File: src/rtl/mem_array_ctrl.sv
// -----------------------------------------------------------------------------
// mem_array_ctrl
//
// Single-port-address word array with byte-enable writes, a self-initialising
// fill sweep after reset, and a fixed-latency read pipeline.
//
// After reset the controller sweeps every word, writing FILL_VAL to one address
// per clock in ascending order. It then enters RUN, where read and write
// requests are serviced. Requests that arrive before RUN are dropped and
// flagged on err.
//
// Request / response protocol:
//   Requests are accepted on a rising edge only while ready is high. There is
//   no backpressure: every accepted read produces exactly one rd_valid pulse
//   1+RD_PIPE cycles after the edge that sampled it, and data_rd is meaningful
//   only while rd_valid is high (it holds its previous value otherwise).
//   A request presented while ready is low is ignored and produces a one-cycle
//   err pulse on the following cycle.
//
// Parameters:
//   ADDRESS_W  address width, depth = 2**ADDRESS_W words
//   DATA_W     word width, must be a multiple of 8
//   RD_PIPE    extra read output register stages (0 or 1)
//   FILL_VAL   value written to every word by the init sweep
//
// Ports:
//   clk        clock, rising edge
//   rst        asynchronous active-low reset
//   address    word address for read or write
//   write_en   write request
//   read_en    read request
//   byte_en    per-byte write mask, bit i covers data_wr[8i+7:8i]
//   data_wr    write data
//   data_rd    read data, valid while rd_valid is high
//   rd_valid   one-cycle pulse per accepted read
//   ready      high once the init sweep is complete
//   err        one-cycle pulse for a request received while not ready
//   dbg_state  current FSM state (0 = INIT, 1 = RUN)
// -----------------------------------------------------------------------------
module mem_array_ctrl #(
    parameter int                ADDRESS_W = 4,
    parameter int                DATA_W    = 16,
    parameter int                RD_PIPE   = 0,
    parameter logic [DATA_W-1:0] FILL_VAL  = {DATA_W{1'b1}}
) (
    input  logic                  clk,
    input  logic                  rst,
    input  logic [ADDRESS_W-1:0]  address,
    input  logic                  write_en,
    input  logic                  read_en,
    input  logic [DATA_W/8-1:0]   byte_en,
    input  logic [DATA_W-1:0]     data_wr,
    output logic [DATA_W-1:0]     data_rd,
    output logic                  rd_valid,
    output logic                  ready,
    output logic                  err,
    output logic                  dbg_state
);

    localparam int DEPTH  = 2 ** ADDRESS_W;
    localparam int NBYTES = DATA_W / 8;

    typedef enum logic {
        ST_INIT = 1'b0,
        ST_RUN  = 1'b1
    } state_t;

    state_t state_q, state_d;

    // One bit wider than the address: the MSB marks "sweep finished" so the
    // counter parks at DEPTH instead of wrapping into a second sweep.
    logic [ADDRESS_W:0] cnt_q, cnt_d;

    logic sweep_we;
    logic wr_req;
    logic rd_req;
    logic err_d;

    logic [DATA_W-1:0] mem_q [DEPTH];

    logic              rd_s1_valid_q;
    logic [DATA_W-1:0] rd_s1_data_q;
    logic              pipe_valid;
    logic [DATA_W-1:0] pipe_data;

    logic              rd_valid_q;
    logic [DATA_W-1:0] data_rd_q;
    logic              err_q;

    // -------------------------------------------------------------------------
    // FSM: state register
    // -------------------------------------------------------------------------
    always_ff @(posedge clk or negedge rst) begin
        if (!rst) begin
            state_q <= ST_INIT;
            cnt_q   <= '0;
        end else begin
            state_q <= state_d;
            cnt_q   <= cnt_d;
        end
    end

    // -------------------------------------------------------------------------
    // FSM: next state and request qualification
    // INIT spends DEPTH cycles writing the fill value, then one more cycle with
    // the sweep finished before moving to RUN; ready follows the registered
    // state, so it rises on the edge after the last sweep write.
    // -------------------------------------------------------------------------
    always_comb begin
        state_d  = state_q;
        cnt_d    = cnt_q;
        sweep_we = 1'b0;
        wr_req   = 1'b0;
        rd_req   = 1'b0;
        err_d    = 1'b0;
        case (state_q)
            ST_INIT: begin
                err_d = write_en | read_en;
                if (!cnt_q[ADDRESS_W]) begin
                    sweep_we = 1'b1;
                    cnt_d    = cnt_q + 1'b1;
                end else begin
                    state_d = ST_RUN;
                end
            end
            ST_RUN: begin
                wr_req = write_en;
                rd_req = read_en;
            end
            default: begin
                state_d = ST_INIT;
            end
        endcase
    end

    // -------------------------------------------------------------------------
    // Storage array. Not reset: contents are only established by the sweep.
    // A write with every byte_en bit low naturally touches nothing.
    // -------------------------------------------------------------------------
    always_ff @(posedge clk) begin
        if (sweep_we) begin
            mem_q[cnt_q[ADDRESS_W-1:0]] <= FILL_VAL;
        end else if (wr_req) begin
            for (int b = 0; b < NBYTES; b++) begin
                if (byte_en[b]) begin
                    mem_q[address][b*8 +: 8] <= data_wr[b*8 +: 8];
                end
            end
        end
    end

    // -------------------------------------------------------------------------
    // Read stage 1: captures the array on the same edge as any write, so a
    // same-address read returns the pre-write word.
    // -------------------------------------------------------------------------
    always_ff @(posedge clk or negedge rst) begin
        if (!rst) begin
            rd_s1_valid_q <= 1'b0;
            rd_s1_data_q  <= '0;
        end else begin
            rd_s1_valid_q <= rd_req;
            if (rd_req) begin
                rd_s1_data_q <= mem_q[address];
            end
        end
    end

    // -------------------------------------------------------------------------
    // Optional extra read stage
    // -------------------------------------------------------------------------
    generate
        if (RD_PIPE == 1) begin : g_rd_pipe
            logic              rd_s2_valid_q;
            logic [DATA_W-1:0] rd_s2_data_q;

            always_ff @(posedge clk or negedge rst) begin
                if (!rst) begin
                    rd_s2_valid_q <= 1'b0;
                    rd_s2_data_q  <= '0;
                end else begin
                    rd_s2_valid_q <= rd_s1_valid_q;
                    if (rd_s1_valid_q) begin
                        rd_s2_data_q <= rd_s1_data_q;
                    end
                end
            end

            assign pipe_valid = rd_s2_valid_q;
            assign pipe_data  = rd_s2_data_q;
        end else begin : g_no_rd_pipe
            assign pipe_valid = rd_s1_valid_q;
            assign pipe_data  = rd_s1_data_q;
        end
    endgenerate

    // -------------------------------------------------------------------------
    // Output registers. data_rd only loads on a valid beat so it holds
    // between pulses; everything clears asynchronously, dropping any read
    // still in the pipeline.
    // -------------------------------------------------------------------------
    always_ff @(posedge clk or negedge rst) begin
        if (!rst) begin
            rd_valid_q <= 1'b0;
            data_rd_q  <= '0;
            err_q      <= 1'b0;
        end else begin
            rd_valid_q <= pipe_valid;
            if (pipe_valid) begin
                data_rd_q <= pipe_data;
            end
            err_q <= err_d;
        end
    end

    assign data_rd   = data_rd_q;
    assign rd_valid  = rd_valid_q;
    assign err       = err_q;
    assign ready     = (state_q == ST_RUN);
    assign dbg_state = state_q;

endmodule

File: config.mk
export PLATFORM = ihp-sg13g2
export DESIGN_NAME = mem_array_ctrl
export DESIGN_NICKNAME = d
export VERILOG_FILES = /design/src/rtl/mem_array_ctrl.sv
export SDC_FILE = /design/constraint.sdc
export NUM_CORES = 1
export LEC_CHECK = 0
export ABC_CLOCK_PERIOD_IN_PS = 1600
export BUFFER_PORTS_ARGS = -buffer_cell sg13g2_buf_2
export CORE_ASPECT_RATIO = 0.6
export CORE_MARGIN = 25
export CORE_UTILIZATION = 60
export CTS_BUF_LIST = sg13g2_buf_4 sg13g2_buf_8 sg13g2_buf_16
export CTS_CLUSTER_SIZE = 8
export DETAILED_ROUTE_END_ITERATION = 16
export PLACE_DENSITY_LB_ADDON = 0.1
export REMOVE_ABC_BUFFERS = 1
export SETUP_SLACK_MARGIN = 0.1
export SYNTH_ARGS = -nofsm -noshare
export SYNTH_HDL_FRONTEND = slang
export SYNTH_SLANG_ARGS = --single-unit
export TNS_END_PERCENT = 1
File: constraint.sdc
create_clock -name clk -period 1.6 [get_ports clk]
set_input_delay 0 -clock clk [delete_from_list [all_inputs] [get_ports clk]]
set_output_delay 0 -clock clk [all_outputs]
set_load 0.02 [all_outputs]
After elaboration in Yosys (flattened, before gate mapping)
Memories as Yosys holds them, arrays and structs flattened. A register that Yosys moved wholly into a read port is not among the register bits. Cells that the tools add are included. W data, S select, Z words.

Memories kept: 1. RAM bits: 256. Register bits: 25. Logic and storage cells: 36. Bits of input ports: 26. Output and inout bits: 20.

Memories: mem_q (depth 16, width 16, rd ports 1, clocked after Yosys merged registers in 1, wr ports 1, RTL line 79) `logic [DATA_W-1:0] mem_q [DEPTH];`.

Mux-type cells: 21. Bitwise gates (word level): 3. Reductions and logical operators: 3. Add/sub/neg operators: 1.

Operator list (number): $mux W1 (17); $mux W16 (1); $reduce_or A16 Y1 (1); $add A5 B1 Y5 const B (1); $mux W5 (1); $mux W4 (1); $mux W2 (1); $not A1 Y1 (2); $reduce_and A2 Y1 (1); $logic_not A1 Y1 (1); $or A1 B1 Y1 (1).

Logic depth before layout (Yosys ltp)
Gate-level depths: netlist of run 1.

Word-level depth: 6. Depth in mapped cells: 10. Mapped depth without buffers: 6.

Worst setup path before layout of run 1
OpenSTA, ideal clock, no wires.

Path type: register to register. Start point: register state_q (netlist: dbg_state). End point: memory mem_q[10][10]. Cell stages (with the launch flop): 10. Path buffers: 4. Setup slack: 161 ps. Period minus slack after synthesis: 1439 ps. Data required time: 1478 ps. Data arrival time: 1317 ps. Library setup time: 122 ps. Cells stage by stage: dfrbpq_1 > buf_8 > nand2_2 > nor2_2 > buf_8 > mux2_1 > buf_4 > nor4_1 > buf_2 > mux2_1.

Longest elaborated chain between the ends: 6.

Ends and longest elaborated chain: start, declared (RTL line 68) `state_t state_q, state_d;`; start signal, assigned (RTL line 98) `state_q <= state_d;`; $mux W1 (RTL line 116) `case (state_q)`; $mux W1 (RTL line 143) `end else if (wr_req) begin`; $mux W1 (RTL line 141) `if (sweep_we) begin`; $mux W1 (implied by the code) (RTL line 146) `mem_q[address][b*8 +: 8] <= data_wr[b*8 +: 8];`; $reduce_or A16 Y1 (no line); $mux W16 (no line) (tied with other cells); end, declared (RTL line 79).

Several ways; a longest one is shown, not always the timed one.

Worst setup path after layout of run 1
Start point: register state_q (netlist: dbg_state). End point: memory mem_q[2][7].

Same word-level chain as after synthesis.

==> results of run 1 <==
[registers in the layout (all words and copies together), names as in the netlist]
signal,flops
cnt_q,5
pipe_valid,1
err,1
data_rd,16
rd_valid,1
pipe_data,16
mem_q,256
dbg_state,1
[power by group through the flow]
stage	Clock, mW	Combinational [mW]	Sequential [mW]
after floorplan	0	0.559	9.92
after global placement	0	0.960	9.93
after detailed placement	0	0.976	9.94
after CTS	6.30	0.990	9.88
after global routing	6.54	1.11	9.91
final	6.27	1.01	9.87
[synth_stat cells (all sizes together), types with 7 or more instances]
library cell,number
mux2,290
a22oi,40
nand2,7
a221oi,16
mux4,16
nor4,8
inv,12
buf,124
nor2,25
dfrbpq,297
o21ai,94
and2,7
a21oi,34
nand2b,97
nand4,17
nand3,18
[timing repair]
item | 4_1_cts | 5_1_grt
gates resized for setup | 0 | 21
hold buffers | 6 | 0
gates cloned | 0 | 0
hold endpoints to repair | 7 | 0
pin swaps | 1 | 4
setup buffers | 1 | 6
setup endpoints to repair | 88 | 232
[tightest hold or removal path, cell delays in order]
cell and delay, ps:
buf_2 50, nand2b_1 120, mux2_1 120
[through the flow]
step	power (mW)	setup TNS (ps)	area, um2	hold slack [ps]	std cells
floorplan	10.5	-69780	26000	97.0	1249
global placement	10.9	0	27700	244	1448
detailed placement	10.9	-95.4	27700	237	1448
CTS	17.2	0	29900	2.58	1506
global route	17.5	0	30000	5.77	1512
finish	17.2	0	30000	34.6	1512
[layer usage]
| layer | part of all wire, % | routed length, um | up-vias |
|---|---|---|---|
| Metal5 | 0 | 0 | - |
| Metal4 | 0.84 | 389 | 0 |
| Metal3 | 54 | 24800 | 75 |
| Metal2 | 46 | 21100 | 4077 |
| Metal1 | - | - | 4764 |
[cell type report]
type | instances | area, um2
Clock inverter | 1 | 5.44
Timing Repair Buffer | 212 | 1870
Inverter | 12 | 67.1
Sequential cell | 297 | 14500
Fill cell | 1685 | 11000
Multi-Input combinational cell | 684 | 9610
Tie cell | 256 | 1860
Clock buffer | 50 | 2070
[cell families after synthesis]
group / Yosys count / synth area share, %
buffers and inverters: 136 / 4.99
AOI/OAI and AO/OA: 184 / 7.24
other: 1 / 0.0286
DFF: 297 / 57.3
muxes: 306 / 23.1
xor gates and xnor gates: 4 / 0.229
and+or+nand+nor: 190 / 7.06
[path summary, 6_finish.rpt]
path	cells after the start	from	to
max	7	dbg_state	mem_q[2][7]
min	3	data_wr[12]	mem_q[6][12]
max reg2reg	7	dbg_state	mem_q[2][7]
min reg2reg	2	pipe_data[15]	pipe_data[15]
max in group asynchronous	4	rst	data_rd[0]
min in group asynchronous	2	rst	pipe_data[13]
==> flow_metrics.py, run 1 <==
metrics = {
    "floorplanning": {
        "io_pins": 46,
        "fp.dieW_um": 316,
        "start_util_pct": 61.8,
        "die_h_um": 209,
        "fp.dieArea_um2": 66100,
        "core_region_area_um2": 41100,
        "n_tap_cell": 0,
        "rows": 41,
    },
    "detailed_routing": {
        "routed_wirelength_mm": 46.3,
        "wl_per_cell_um": 30.6,
        "drt_iter0_markers": 365,
        "vias": 8916,
        "ant_nets": 0,
        "vias_per_cell": 5.90,
        "route.detailed.drc": 0,
        "drt_pass1_iterations": 5,
    },
    "global_route": {
        "grt_use_metal3_pct": 18.4,
        "grt_overflow": 0,
        "first_global_vias": 9966,
        "grt_most_used_layer": "Metal3",
        "grt_max_degree": 9,
        "metal2_usage_pct": 18.1,
        "use_metal4_pct": 0,
        "antenna_found_initial": 0,
        "grt_first_pass_wirelength_mm": 70.5,
        "grtUsageTotal_pct": 9.15,
    },
    "sta": {
        "setup_ws_ps": 117,
        "rsz0062_at_grt": "true",
        "period_needed_ps": 1480,
        "timing.final.crit_share_pct": 92.7,
        "fmax_mhz": 674,
        "drv_fanout": 0,
        "finalClockSkew_ps": 17.6,
        "relSlewSlack_pct": 82.7,
        "worst_pin_slew_ps": 435,
        "finalSetupViolations": 0,
        "drv_slew": 0,
        "hold_viol_final": 0,
    },
    "synthesis": {
        "yosysUniqueCellTypes": 31,
        "synth_top_area_cell": "dfrbpq_1",
        "seq_area_frac_synth_pct": 57.3,
        "syn_area_per_cell_um2": 22.7,
        "netlist_area_um2": 25400,
        "syn_inst": 1118,
        "yosysWarningCount": 1,
        "synth_top_flop_cell": "dfrbpq_1",
        "synth_top_area_share_pct": 57.3,
        "synth.area.top_cells": "dfrbpq_1 57%, mux2_1 21%, nand2b_1 3.5%",
        "synth-seq-cells": 297,
    },
    "power": {
        "p_leak_nw": 928,
        "pwr-share-comb_pct": 5.9,
        "p_clk_share_pct": 36.6,
        "ir_drop_mv": 8.27,
        "p_sw_mw": 2.84,
        "p_int_mw": 14.3,
        "power_density_nw_per_um2": 571,
        "seqPwrFrac_pct": 57.6,
        "swShare_pct": 16.6,
    },
    "worst_setup_path": {
        "crit_chain": "nand2_2 -> nor2_2 -> mux2_1 -> buf_2 -> nand4_1 -> buf_2 -> mux2_1",
        "crit_type": "reg -> reg",
        "ff2ff_setup_slack_ps": 120,
        "cp-start-kind": "flop",
        "critical_path_buf_inv_count": 2,
        "critPathSlowestCell": "dfrbpq_1",
        "cp.arrival_ps": 1670,
        "crit_required_ps": 1780,
        "cpLargestDelayFamily": "simple AND/OR/NAND/NOR gates",
        "crit_fanout": 8,
        "end_kind": "flop",
        "slowest_delay_ps": 210,
    },
    "finish": {
        "layout-drive-gt1-share_pct": 11.2,
        "finish.utilization_pct": 73.1,
        "area_growth_pct": 18.3,
        "final_cell_mix": "297 x dfrbpq_1, 289 x mux2_1, 256 x tiehi",
        "nets": 1536,
        "final_common_cell": "dfrbpq_1",
        "diodes": 0,
    },
    "cts": {
        "cts_tree": "built",
        "clkTransAtPathRegs_ps": 30,
        "h-tree-depth": 3,
        "cts_root_buf": "buf_8",
        "numCtsBuffers": 47,
        "cts_buffer_depth": 3,
        "cts.sinks": 297,
        "clock_latency_ps": 320,
    },
    "run_status": {
        "status": "complete, no violations",
    },
    "placement": {
        "place_congestion": 0.475,
        "port_buffers": 45,
        "pre_cts_slack_ps": -26.8,
        "dp_hpwl_mm": 34.8,
    },
    "flow_run": {
        "cap_viol_max_count": 0,
    },
    "min_path": {
        "hp-class": "in -> reg",
    },
}
(Power assumes the default switching activity.)
==> run 2, diff against run 1 <==
--- a/config.mk
+++ b/config.mk
@@ -7,7 +7,7 @@
 export LEC_CHECK = 0
 export ABC_CLOCK_PERIOD_IN_PS = 1600
 export BUFFER_PORTS_ARGS = -buffer_cell sg13g2_buf_2
-export CORE_ASPECT_RATIO = 0.6
+export CORE_ASPECT_RATIO = 1.75
 export CORE_MARGIN = 25
 export CORE_UTILIZATION = 60
 export CTS_BUF_LIST = sg13g2_buf_4 sg13g2_buf_8 sg13g2_buf_16
==> flow_metrics.py, run 2 (synthesis results as in run 1) <==
metrics = {
    "finish": {
        "final_common_cell": "dfrbpq_1",
        "final_cell_area_um2": 30200,
        "diodes": 0,
        "final_cell_mix": "296 x dfrbpq_1, 288 x mux2_1, 256 x tiehi",
        "finish.utilization_pct": 72.6,
        "largest_register_ffs": 256,
        "nets": 1536,
        "largest_register": "mem_q",
        "post_layout_nonfiller_instances": 1512,
        "area_growth_pct": 18.9,
        "layout-drive-gt1-share_pct": 11.8,
    },
    "detailed_routing": {
        "routed_wirelength_mm": 47.5,
        "route.detailed.drc": 0,
        "drt_iter0_markers": 630,
        "wl_metal2_mm": 28.1,
        "top_layer": "Metal4",
        "wl_per_cell_um": 31.4,
        "route.metal3.wl_mm": 17.4,
        "drt_pass1_iterations": 4,
        "wl_metal4_mm": 2.01,
        "vias_per_cell": 6.17,
        "vias": 9335,
        "ant_nets": 0,
    },
    "power": {
        "p_total_mw": 17.1,
        "power_density_nw_per_um2": 568,
        "p_int_mw": 14.3,
        "ir_drop_mv": 6.36,
        "p_clk_share_pct": 36.4,
        "p_sw_mw": 2.81,
        "pwr-share-comb_pct": 6.0,
        "seqPwrFrac_pct": 57.6,
        "swShare_pct": 16.4,
        "p_leak_nw": 953,
    },
    "floorplanning": {
        "n_tap_cell": 0,
        "start_util_pct": 61.0,
        "core_region_area_um2": 41600,
        "io_pins": 46,
        "fp.dieW_um": 205,
        "die_h_um": 322,
        "fp.dieArea_um2": 66200,
        "rows": 71,
    },
    "cts": {
        "cts_tree": "built",
        "h-tree-depth": 3,
        "clock_latency_ps": 310,
        "clkTransAtPathRegs_ps": 30,
        "cts_root_buf": "buf_8",
        "cts.sinks": 297,
        "cts_buffer_depth": 3,
        "numCtsBuffers": 47,
    },
    "flow_run": {
        "cap_viol_max_count": 0,
    },
    "sta": {
        "worst_pin_slew_ps": 548,
        "rsz0062_at_grt": "true",
        "relSlewSlack_pct": 78.1,
        "period_needed_ps": 1500,
        "finalClockSkew_ps": 5.50,
        "timing.final.crit_share_pct": 93.5,
        "hold_viol_final": 0,
        "drv_slew": 0,
        "fmax_mhz": 669,
        "finalSetupViolations": 0,
        "setup_tns_ps": 0,
        "drv_fanout": 0,
    },
    "worst_setup_path": {
        "cp.arrival_ps": 1680,
        "slowest_delay_ps": 210,
        "reg2regPathDepth": 8,
        "crit_cells": 8,
        "critPathSlowestCell": "nor4_2",
        "crit_fanout": 8,
        "critical_path_buf_inv_count": 3,
        "crit_chain": "nand2_2 -> o21ai_1 -> nand2_2 -> buf_8 -> buf_16 -> nor4_2 -> buf_8 -> mux2_1",
        "crit_required_ps": 1780,
        "cpLargestDelayFamily": "simple AND/OR/NAND/NOR gates",
        "crit_type": "reg -> reg",
        "rr_endpoint": "mem_q[1][7]",
        "ff2ff_setup_slack_ps": 100,
        "end_kind": "flop",
        "cp-start-kind": "flop",
        "regToRegStartpoint": "dbg_state",
    },
    "placement": {
        "port_buffers": 45,
        "place_congestion": 0.511,
        "dp_cells": 1455,
        "dpl-instance-area_um2": 27800,
        "dp_hpwl_mm": 35.9,
    },
    "global_route": {
        "grt_first_pass_wirelength_mm": 71.7,
        "grt_overflow": 0,
        "antenna_found_initial": 0,
        "grtUsageTotal_pct": 9.67,
        "grt_max_degree": 9,
        "first_global_vias": 9630,
    },
    "run_status": {
        "status": "complete, no violations",
    },
    "min_path": {
        "whs_endpoint": "mem_q[12][5]",
        "worstHoldStart": "data_wr[5]",
        "hp-class": "in -> reg",
        "worstHoldPathCells": 3,
    },
}
==> run 2: changes by cell type in the layout (fill, tap and decap cells not counted), moves of 2 or more <==
cell	before	now
a21oi_1	30	26
buf_4	13	16
buf_1	106	108
a21oi_2	4	8
buf_8	11	17
buf_2	85	76
nor4_2	6	8
dlygate4sd3_1	6	3
nor4_1	2	0
==> run 2: power groups by stage <==
stage | combinational [mW] | clock [mW] | sequential (mW)
3_5_place_dp | 0.983 | 0 | 9.94
4_1_cts | 1.00 | 6.29 | 9.88
2_1_floorplan | 0.559 | 0 | 9.92
6_report | 1.02 | 6.24 | 9.87
3_3_place_gp | 0.969 | 0 | 9.93
5_1_grt | 1.12 | 6.56 | 9.91
==> run 2: worst max path at each step <==
stage / startpoint / to / slack [ps]
5_1_grt: dbg_state / mem_q[15][4] / 20
2_1_floorplan: dbg_state / mem_q[0][10] / -610
6_report: dbg_state / mem_q[1][7] / 100
3_5_place_dp: dbg_state / mem_q[14][12] / 3
4_1_cts: dbg_state / mem_q[7][7] / 100
3_3_place_gp: dbg_state / mem_q[11][12] / -20
==> run 2: tightest hold or removal path, stage by stage <==
cell and delay [ps]:
buf_2 50, nand2b_1 120, mux2_1 120
==> run 2: timing repair <==
item	in CTS	in global routing
pin swaps	6	6
hold buffers	3	0
setup endpoints to repair	84	221
setup buffers	2	1
resized for setup	14	25
hold endpoints to repair	5	0
==> run 2: through the flow <==
step	hold WS (ps)	setup slack, ps
5_1_grt	8.65	16.5
3_5_place_dp	188	3.49
2_1_floorplan	97.0	-611
3_3_place_gp	179	-19.8
4_1_cts	1.45	97.8
6_report	46.3	104
==> run 2: layout make-up <==
| type | count | area (um2) |
|---|---|---|
| Sequential cell | 297 | 14600 |
| Inverter | 12 | 67.1 |
| Timing Repair Buffer | 212 | 1990 |
| Clock inverter | 1 | 5.44 |
| Multi-Input combinational cell | 684 | 9650 |
| Clock buffer | 50 | 2070 |
| Tie cell | 256 | 1860 |
| Fill cell | 1735 | 11400 |
==> run 2: routing by layer <==
metal,GRT usage (%),vias to the layer above
Metal1,-,4781
Metal2,27.5,4313
Metal3,12.6,241
Metal4,0.313,0
Metal5,0,-
==> run 3, diff against run 2 <==
--- a/config.mk
+++ b/config.mk
@@ -5,7 +5,7 @@
 export SDC_FILE = /design/constraint.sdc
 export NUM_CORES = 1
 export LEC_CHECK = 0
-export ABC_CLOCK_PERIOD_IN_PS = 1600
+export ABC_CLOCK_PERIOD_IN_PS = 1700
 export BUFFER_PORTS_ARGS = -buffer_cell sg13g2_buf_2
 export CORE_ASPECT_RATIO = 1.75
 export CORE_MARGIN = 25
@@ -13,7 +13,7 @@
 export CTS_BUF_LIST = sg13g2_buf_4 sg13g2_buf_8 sg13g2_buf_16
 export CTS_CLUSTER_SIZE = 8
 export DETAILED_ROUTE_END_ITERATION = 16
-export PLACE_DENSITY_LB_ADDON = 0.1
+export PLACE_DENSITY = 0.81
 export REMOVE_ABC_BUFFERS = 1
 export SETUP_SLACK_MARGIN = 0.1
 export SYNTH_ARGS = -nofsm -noshare
==> constraint.sdc (replaced) <==
create_clock -name clk -period 1.7 [get_ports clk]
set_input_delay 0 -clock clk [delete_from_list [all_inputs] [get_ports clk]]
set_output_delay 0 -clock clk [all_outputs]
set_load 0.02 [all_outputs]
==> flow_metrics.py, run 3 (synthesis results as in run 1) <==
metrics = {
    "detailed_routing": {
        "ant_nets": 0,
        "route.detailed.drc": 0,
        "vias": 9576,
        "routed_wirelength_mm": 47.0,
        "wl_per_cell_um": 31.2,
        "drt_iter0_markers": 801,
        "vias_per_cell": 6.36,
        "drt_pass1_iterations": 4,
    },
    "cts": {
        "cts_tree": "built",
        "cts.sinks": 297,
        "clock_latency_ps": 320,
        "cts_root_buf": "buf_8",
        "post-cts-setup-buffer-count": 0,
        "cts_buffer_depth": 3,
        "clkTransAtPathRegs_ps": 30,
        "numCtsBuffers": 47,
        "h-tree-depth": 3,
    },
    "placement": {
        "port_buffers": 45,
        "dpl-instance-area_um2": 27600,
        "dp_hpwl_mm": 35.6,
        "place_congestion": 0.506,
    },
    "finish": {
        "final_cell_mix": "297 x dfrbpq_1, 290 x mux2_1, 256 x tiehi",
        "layout-drive-gt1-share_pct": 9.10,
        "largest_register": "mem_q",
        "final_cell_area_um2": 29800,
        "final_common_cell": "dfrbpq_1",
        "finish.utilization_pct": 71.6,
        "nets": 1529,
        "area_growth_pct": 17.4,
        "largest_register_ffs": 256,
        "diodes": 0,
    },
    "floorplanning": {
        "fp.dieW_um": 205,
        "n_tap_cell": 0,
        "fp.dieArea_um2": 66200,
        "rows": 71,
        "io_pins": 46,
        "die_h_um": 322,
        "start_util_pct": 61.0,
        "core_region_area_um2": 41600,
    },
    "power": {
        "power_density_nw_per_um2": 541,
        "ir_drop_mv": 10.8,
        "p_total_mw": 16.1,
        "p_leak_nw": 975,
    },
    "sta": {
        "period_needed_ps": 1610,
        "fmax_mhz": 621,
        "worst_pin_slew_ps": 591,
        "drv_fanout": 0,
        "setup_tns_ps": 0,
        "finalClockSkew_ps": 12.1,
        "relSlewSlack_pct": 76.4,
        "rsz0062_at_grt": "true",
        "drv_slew": 0,
        "finalSetupViolations": 0,
        "timing.final.crit_share_pct": 94.7,
        "holdWs_ps": 40.2,
        "hold_viol_final": 0,
    },
    "worst_setup_path": {
        "crit_chain": "nand2_2 -> buf_1 -> o21ai_1 -> a21oi_1 -> nand3_1 -> mux2_1",
        "crit_required_ps": 1890,
        "cpLargestDelayFamily": "simple AND/OR/NAND/NOR gates",
        "crit_fanout": 8,
        "end_kind": "flop",
        "cp.arrival_ps": 1800,
        "ff2ff_setup_slack_ps": 90,
        "slowest_delay_ps": 520,
        "cp-start-kind": "flop",
        "critPathSlowestCell": "nand3_1",
        "critical_path_buf_inv_count": 1,
        "crit_type": "reg -> reg",
    },
    "global_route": {
        "grt_overflow": 0,
        "grt_first_pass_wirelength_mm": 72.2,
        "first_global_vias": 9771,
        "antenna_found_initial": 0,
        "grtUsageTotal_pct": 9.58,
        "grt_max_degree": 9,
    },
    "flow_run": {
        "cap_viol_max_count": 0,
    },
    "min_path": {
        "hp-class": "in -> reg",
    },
    "run_status": {
        "status": "complete, no violations",
    },
}
[run 3: path summary, 6_finish.rpt]
| path | to | start | cells after the start |
|---|---|---|---|
| setup / recovery | mem_q[13][9] | dbg_state | 6 |
| hold / removal | mem_q[8][7] | data_wr[7] | 3 |
| setup reg to reg | mem_q[13][9] | dbg_state | 6 |
| hold reg to reg | cnt_q[4] | cnt_q[4] | 1 |
| max in group asynchronous | data_rd[1] | rst | 4 |
| min in group asynchronous | data_rd[13] | rst | 2 |
[run 3: routing by layer]
layer | wire [um] | vias to the layer above | global-route usage, %
Metal2 | 27500 | 4505 | 26.9
Metal1 | - | 4760 | -
Metal3 | 16800 | 304 | 12.3
Metal5 | 69 | - | 0
Metal4 | 2710 | 7 | 0.898
[run 3: through the flow]
| step | setup slack [ps] | std cells |
|---|---|---|
| 3_3_place_gp | 111 | 1449 |
| 2_1_floorplan | -511 | 1249 |
| 4_1_cts | 95.2 | 1505 |
| 5_1_grt | 2.52 | 1505 |
| 6_report | 89.9 | 1505 |
| 3_5_place_dp | 70.9 | 1449 |
[run 3: what timing repair did]
action | CTS | global route
gates resized for setup | 1 | 6
hold endpoints to repair | 11 | 0
setup endpoints to repair | 7 | 187
hold buffers | 5 | 0
[run 3: area by class of cell]
| type | instances | area (um2) |
|---|---|---|
| Clock inverter | 1 | 5.44 |
| Clock buffer | 50 | 2070 |
| Fill cell | 1718 | 11800 |
| Tie cell | 256 | 1860 |
| Timing Repair Buffer | 205 | 1680 |
| Sequential cell | 297 | 14500 |
| Inverter | 12 | 67.1 |
| Multi-Input combinational cell | 684 | 9560 |
[run 3: tightest hold or removal path, stage by stage]
cell and delay, ps:
buf_2 50, nand2b_1 130, mux2_1 120
[run 3: where the power goes]
group,internal (mW),switching (mW),total (mW)
clock network,3.88,2.01,5.89
logic,0.423,0.506,0.930
registers,9.16,0.142,9.30
